[src/rtl/ws2812_driver.sv]
// rtl/ws2812_driver.sv - WS2812 NRZ serial driver sending one GRB colour to every LED in the chain
module ws2812_driver #(
  parameter int NUM_LEDS     = 8,
  parameter int T0H          = 20,
  parameter int T0L          = 42,
  parameter int T1H          = 40,
  parameter int T1L          = 22,
  parameter int RESET_CYCLES = 3000
) (
  input  logic        clk_50M,
  input  logic        rst_n,
  input  logic        enable,
  input  logic [23:0] light,
  output logic        dout,
  output logic        busy,
  output logic        frame_done
);

  typedef enum logic [1:0] {IDLE, HIGH, LOW, LATCH} state_t;

  // Terminal counts are the last cycle of each phase, so the timer never wraps.
  localparam logic [15:0] T0H_END   = 16'(T0H - 1);
  localparam logic [15:0] T0L_END   = 16'(T0L - 1);
  localparam logic [15:0] T1H_END   = 16'(T1H - 1);
  localparam logic [15:0] T1L_END   = 16'(T1L - 1);
  localparam logic [15:0] LATCH_END = 16'(RESET_CYCLES - 1);
  localparam logic [7:0]  LAST_LED  = 8'(NUM_LEDS - 1);

  state_t      state, state_nxt;
  logic [23:0] shadow, shadow_nxt;
  logic [4:0]  bit_idx, bit_idx_nxt;
  logic [7:0]  led_cnt, led_cnt_nxt;
  logic [15:0] timer, timer_nxt;
  logic        dout_nxt, busy_nxt, frame_done_nxt;

  logic        cur_bit;
  logic [15:0] high_end, low_end;

  assign cur_bit  = shadow[bit_idx];
  assign high_end = cur_bit ? T1H_END : T0H_END;
  assign low_end  = cur_bit ? T1L_END : T0L_END;

  always_ff @(posedge clk_50M or negedge rst_n) begin
    if (!rst_n) begin
      state      <= IDLE;
      shadow     <= '0;
      bit_idx    <= '0;
      led_cnt    <= '0;
      timer      <= '0;
      dout       <= 1'b0;
      busy       <= 1'b0;
      frame_done <= 1'b0;
    end else begin
      state      <= state_nxt;
      shadow     <= shadow_nxt;
      bit_idx    <= bit_idx_nxt;
      led_cnt    <= led_cnt_nxt;
      timer      <= timer_nxt;
      dout       <= dout_nxt;
      busy       <= busy_nxt;
      frame_done <= frame_done_nxt;
    end
  end

  always_comb begin
    state_nxt      = state;
    shadow_nxt     = shadow;
    bit_idx_nxt    = bit_idx;
    led_cnt_nxt    = led_cnt;
    timer_nxt      = timer + 16'd1;
    dout_nxt       = dout;
    busy_nxt       = busy;
    frame_done_nxt = 1'b0;

    case (state)
      IDLE: begin
        timer_nxt = '0;
        if (enable) begin
          // The colour is latched only here so a frame never mixes colours.
          shadow_nxt  = light;
          bit_idx_nxt = 5'd23;
          led_cnt_nxt = '0;
          dout_nxt    = 1'b1;
          busy_nxt    = 1'b1;
          state_nxt   = HIGH;
        end
      end
      HIGH: begin
        if (timer == high_end) begin
          timer_nxt = '0;
          dout_nxt  = 1'b0;
          state_nxt = LOW;
        end
      end
      LOW: begin
        if (timer == low_end) begin
          timer_nxt = '0;
          if (bit_idx != 5'd0) begin
            bit_idx_nxt = bit_idx - 5'd1;
            dout_nxt    = 1'b1;
            state_nxt   = HIGH;
          end else if (led_cnt < LAST_LED) begin
            bit_idx_nxt = 5'd23;
            led_cnt_nxt = led_cnt + 8'd1;
            dout_nxt    = 1'b1;
            state_nxt   = HIGH;
          end else begin
            state_nxt = LATCH;
          end
        end
      end
      LATCH: begin
        if (timer == LATCH_END) begin
          timer_nxt      = '0;
          busy_nxt       = 1'b0;
          frame_done_nxt = 1'b1;
          state_nxt      = IDLE;
        end
      end
      default: begin
        timer_nxt = '0;
        state_nxt = IDLE;
      end
    endcase
  end

endmodule
[config.mk]
export PLATFORM = ihp-sg13g2
export DESIGN_NAME = ws2812_driver
export DESIGN_NICKNAME = d
export VERILOG_FILES = /design/src/rtl/ws2812_driver.sv
export SDC_FILE = /design/constraint.sdc
export NUM_CORES = 1
export LEC_CHECK = 0
export BUFFER_PORTS_ARGS = -buffer_cell sg13g2_buf_1
export CAP_MARGIN = 5
export CORE_UTILIZATION = 35
export DETAILED_ROUTE_END_ITERATION = 8
export HOLD_SLACK_MARGIN = 0.06
export PLACE_DENSITY = 0.63
export SYNTH_ARGS = -nofsm -noshare
export SYNTH_HDL_FRONTEND = slang
export SYNTH_SLANG_ARGS = --single-unit
[constraint.sdc]
create_clock -name clk_50M -period 2.85 [get_ports clk_50M]
set_clock_uncertainty 0.2 [all_clocks]
set_input_delay 0.285 -clock clk_50M [delete_from_list [all_inputs] [get_ports clk_50M]]
set_output_delay 0.285 -clock clk_50M [all_outputs]
set_load 0.01 [all_outputs]
==> implementation parameters <==
Parameter                              Value

Synth
  Most frequent cell after synthesis ... dfrbpq_1
  Yosys reg bits ... 58
  Cell area after synthesis ... 0.005487 mm²
  Cell taking the most area after synthesis ... dfrbpq_1
  Cell types occupying the most area after synthesis ... dfrbpq_1 (52%), mux2_1 (9.9%), nor2_1 (4.1%), nand3_1 (2.3%), nand2_1 (2.1%)
  Library cells used by synthesis ... 35
  Synth Warn # ... 1
  Area share of the largest cell type after synthesis ... 0.5179
  Top FF cell, synth ... dfrbpq_1
  Per-instance average area after synthesis ... 18.79 µm²
  Post-synth top cells ... dfrbpq_1 (58), nor2_1 (31), mux2_1 (30)
  Mapped Cells ... 292
  Syn Nets ... 319
  Fraction of the yosys area taken by sequential cells ... 0.5179

Setup path
  Nature of the critical path endpoint ... flop
  Startpoint type of the worst setup path ... flop
  Ordered cell list for the critical path ... buf_1 > o21ai_1 > mux4_1 > a221oi_1 > mux2_2 > buf_1 > or2_1 > a221oi_1
  Crit path buf inv count ... 2
  Critical Path RT ... 2840 ps
  Slowest stage cell, crit path ... a221oi_1
  Crit-path max FO ... 8
  CP top delay family ... compound AO/OA/AOI/OAI gates
  Crit path kind ... flop to flop
  Critical path data arrival time ... 2190 ps
  Largest stage delay on the critical path ... 350 ps

Power
  Static power due to leakage ... 579.2 nW
  IR Drop Worst-Case VDD ... 2932 µV
  Power density normalized to cell area ... 275.4 mW/mm²

Status
  Outcome ... complete, but fails checks
  Violations in the final reports ... fanout limit

Detailed routing
  Total Routed Length ... 8721 µm
  DRT iter0 DRCs ... 139
  Routed wirelength normalized by instance count ... 23.19 µm
  Metal4 wire length ... 96 µm
  Final routed DRC violation total ... 0
  Routed Metal2 length ... 4538 µm
  Vias per Instance ... 6.059
  WL Metal3 ... 4085 µm
  First-pass iteration count of the detailed router ... 4
  ANT nets after route ... 0
  Total via count in the routed design ... 2278

Global routing
  Via count of the first global-routing pass ... 2452
  Largest net degree at the start of global routing ... 17
  Global-route congestion overflow total ... 0
  Total GRT Usage ... 0.04994
  First-pass GRT wire length ... 14710 µm
  Antenna violations before repair ... 0

Floorplan
  Starting utilization of the core area ... 0.3635
  Die W ... 160.2 µm
  Area of the core region ... 0.01510 mm²
  Die area ... 0.02567 mm²
  FP Rows ... 32
  Die span in y ... 160.2 µm
  I/O pin total ... 30
  Number of well taps ... 0

Final layout
  Fraction of final layout cells sized beyond drive strength 1 ... 0.07447
  FILL cells ... 894
  Final net count ... 399
  Area occupied by multi-input gates ... 0.002353 mm²
  Area delta synth->final ... 18.12%
  Flip-flop and latch area ... 0.002841 mm²
  Number of antenna repair diodes ... 0
  Post-Layout Inst Area ... 0.006481 mm²

Timing
  Final cycle utilization of the critical path ... 0.7736
  Timing-limited maximum frequency ... 453.5 MHz
  Minimum clock period ... 2205 ps
  Setup repair after global routing missed its margin ... no
  Max-slew headroom at the worst pin ... 0.8508
  Final total negative setup slack ... 0 ps
  Setup violations, final ... 0
  Final Slew Violations ... 0
  Pins over their fanout limit ... 1
  Number of endpoints with negative hold slack in the final report ... 0
  Worst slew pin tran ... 374.0 ps

CTS
  Max H-tree Level ... 4
  Count of instances resized after the clock tree is built ... 0
  Number of buffers added for setup after CTS ... 0
  Number of buffers inserted by hold repair at cts ... 25
  Root buffer cell ... buf_4
  Clock tree from TritonCTS ... built
  Clock Latency Late Sink ... 330 ps
  Clock buffers created by TritonCTS ... 17
  Bufs on Longest Clock Path ... 2
  Clock-pin slew of the registers on the worst-case setup and hold paths ... 30 ps
  Clk sinks ... 58

Place
  Port Buf Inserts ... 29
  Last weighted congestion value of the routability-driven placer ... 0.4915
  Post-detail-place hpwl ... 6479 µm
  Cell area reported after detailed placement ... 0.005648 mm²

Min path
  Path category of the worst min-delay check ... flop to flop

Flow run
  Max-cap viol count ... 0
[layout by cell type, fill, tap and decap left out, drive strengths merged, types with 2 or more instances in the layout]
cell         count
a21o             2
a21oi            7
a221oi           5
a22oi            6
and2            11
and3             4
and4             4
buf             64
dfrbpq          58
dlygate4sd3     25
inv             26
mux2            35
mux4             2
nand2           16
nand2b          13
nand3           14
nand4            8
nor2            31
nor2b            3
nor3             9
nor4             6
o21ai            9
or2              2
xnor2            8
xor2             6
[final cells by class]
cell class,instances,area share
inverter,20,0.01708
clock buffer,17,0.06047
timing repair buffer,72,0.1159
clock inverter,6,0.005039
sequential,58,0.4384
multi-input combinational,203,0.3631
[logic make-up after synthesis]
kind of cell	Yosys count	share of synthesized area
AOI/OAI and AO/OA	29	0.05618
xor gates and xnor gates	14	0.03704
buffers and inverters	31	0.05324
DFF	58	0.5179
muxes	37	0.1313
and+or+nand+nor	123	0.2044
[worst min-delay path, delay by kind of cell, from the launching register on]
family / cells / cell delay [ps]
AND/OR/NAND/NOR: 1 / 30
AO/OA/AOI/OAI: 1 / 40
flip-flops: 1 / 180
[state kept, by name (all words and copies together) (netlist names)]
signal / flops
led_cnt: 8
busy: 1
bit_idx: 5
shadow: 24
timer: 16
state: 2
dout: 1
frame_done: 1
[layer usage]
| metal | vias up | track usage | share of wire |
|---|---|---|---|
| Metal2 | 1022 | 0.1183 | 0.52 |
| Metal1 | 1237 | - | - |
| Metal3 | 19 | 0.08452 | 0.47 |
| Metal5 | - | 0 | 0 |
| Metal4 | 0 | 0.0007055 | 0.011 |
[report_power, final]
group | internal [W] | switching, W | total, W
clock network | 0.000428 | 0.000237 | 0.000666
registers | 0.00108 | 0 | 0.00108
logic | 0.0000257 | 0.0000168 | 0.0000426
[metrics by stage]
stage	cells	hold slack [ps]	total power, W	utilization	setup WS (ps)
finish	376	82.06	0.001785	0.4293	645.1
floorplan	292	61.33	0.001088	-	1093
global route	376	114.0	0.001837	0.4293	475.1
detailed placement	328	73.65	0.001109	0.3742	678.5
CTS	376	82.26	0.001796	0.4293	653.8
global placement	328	76.02	0.001108	0.3742	730.0
[final timing paths]
| check | startpoint | endpoint | slack (ps) | cells after the start |
|---|---|---|---|---|
| setup / recovery | bit_idx[1] | bit_idx[1] | 650 | 8 |
| hold / removal | led_cnt[7] | led_cnt[7] | 80 | 2 |
| setup reg to reg | bit_idx[1] | bit_idx[1] | 650 | 8 |
| hold reg to reg | led_cnt[7] | led_cnt[7] | 80 | 2 |
| max in group asynchronous | rst_n | timer[14] | 1560 | 4 |
| min in group asynchronous | rst_n | bit_idx[2] | 370 | 2 |
Note: power is estimated with default switching activity, not from simulation.
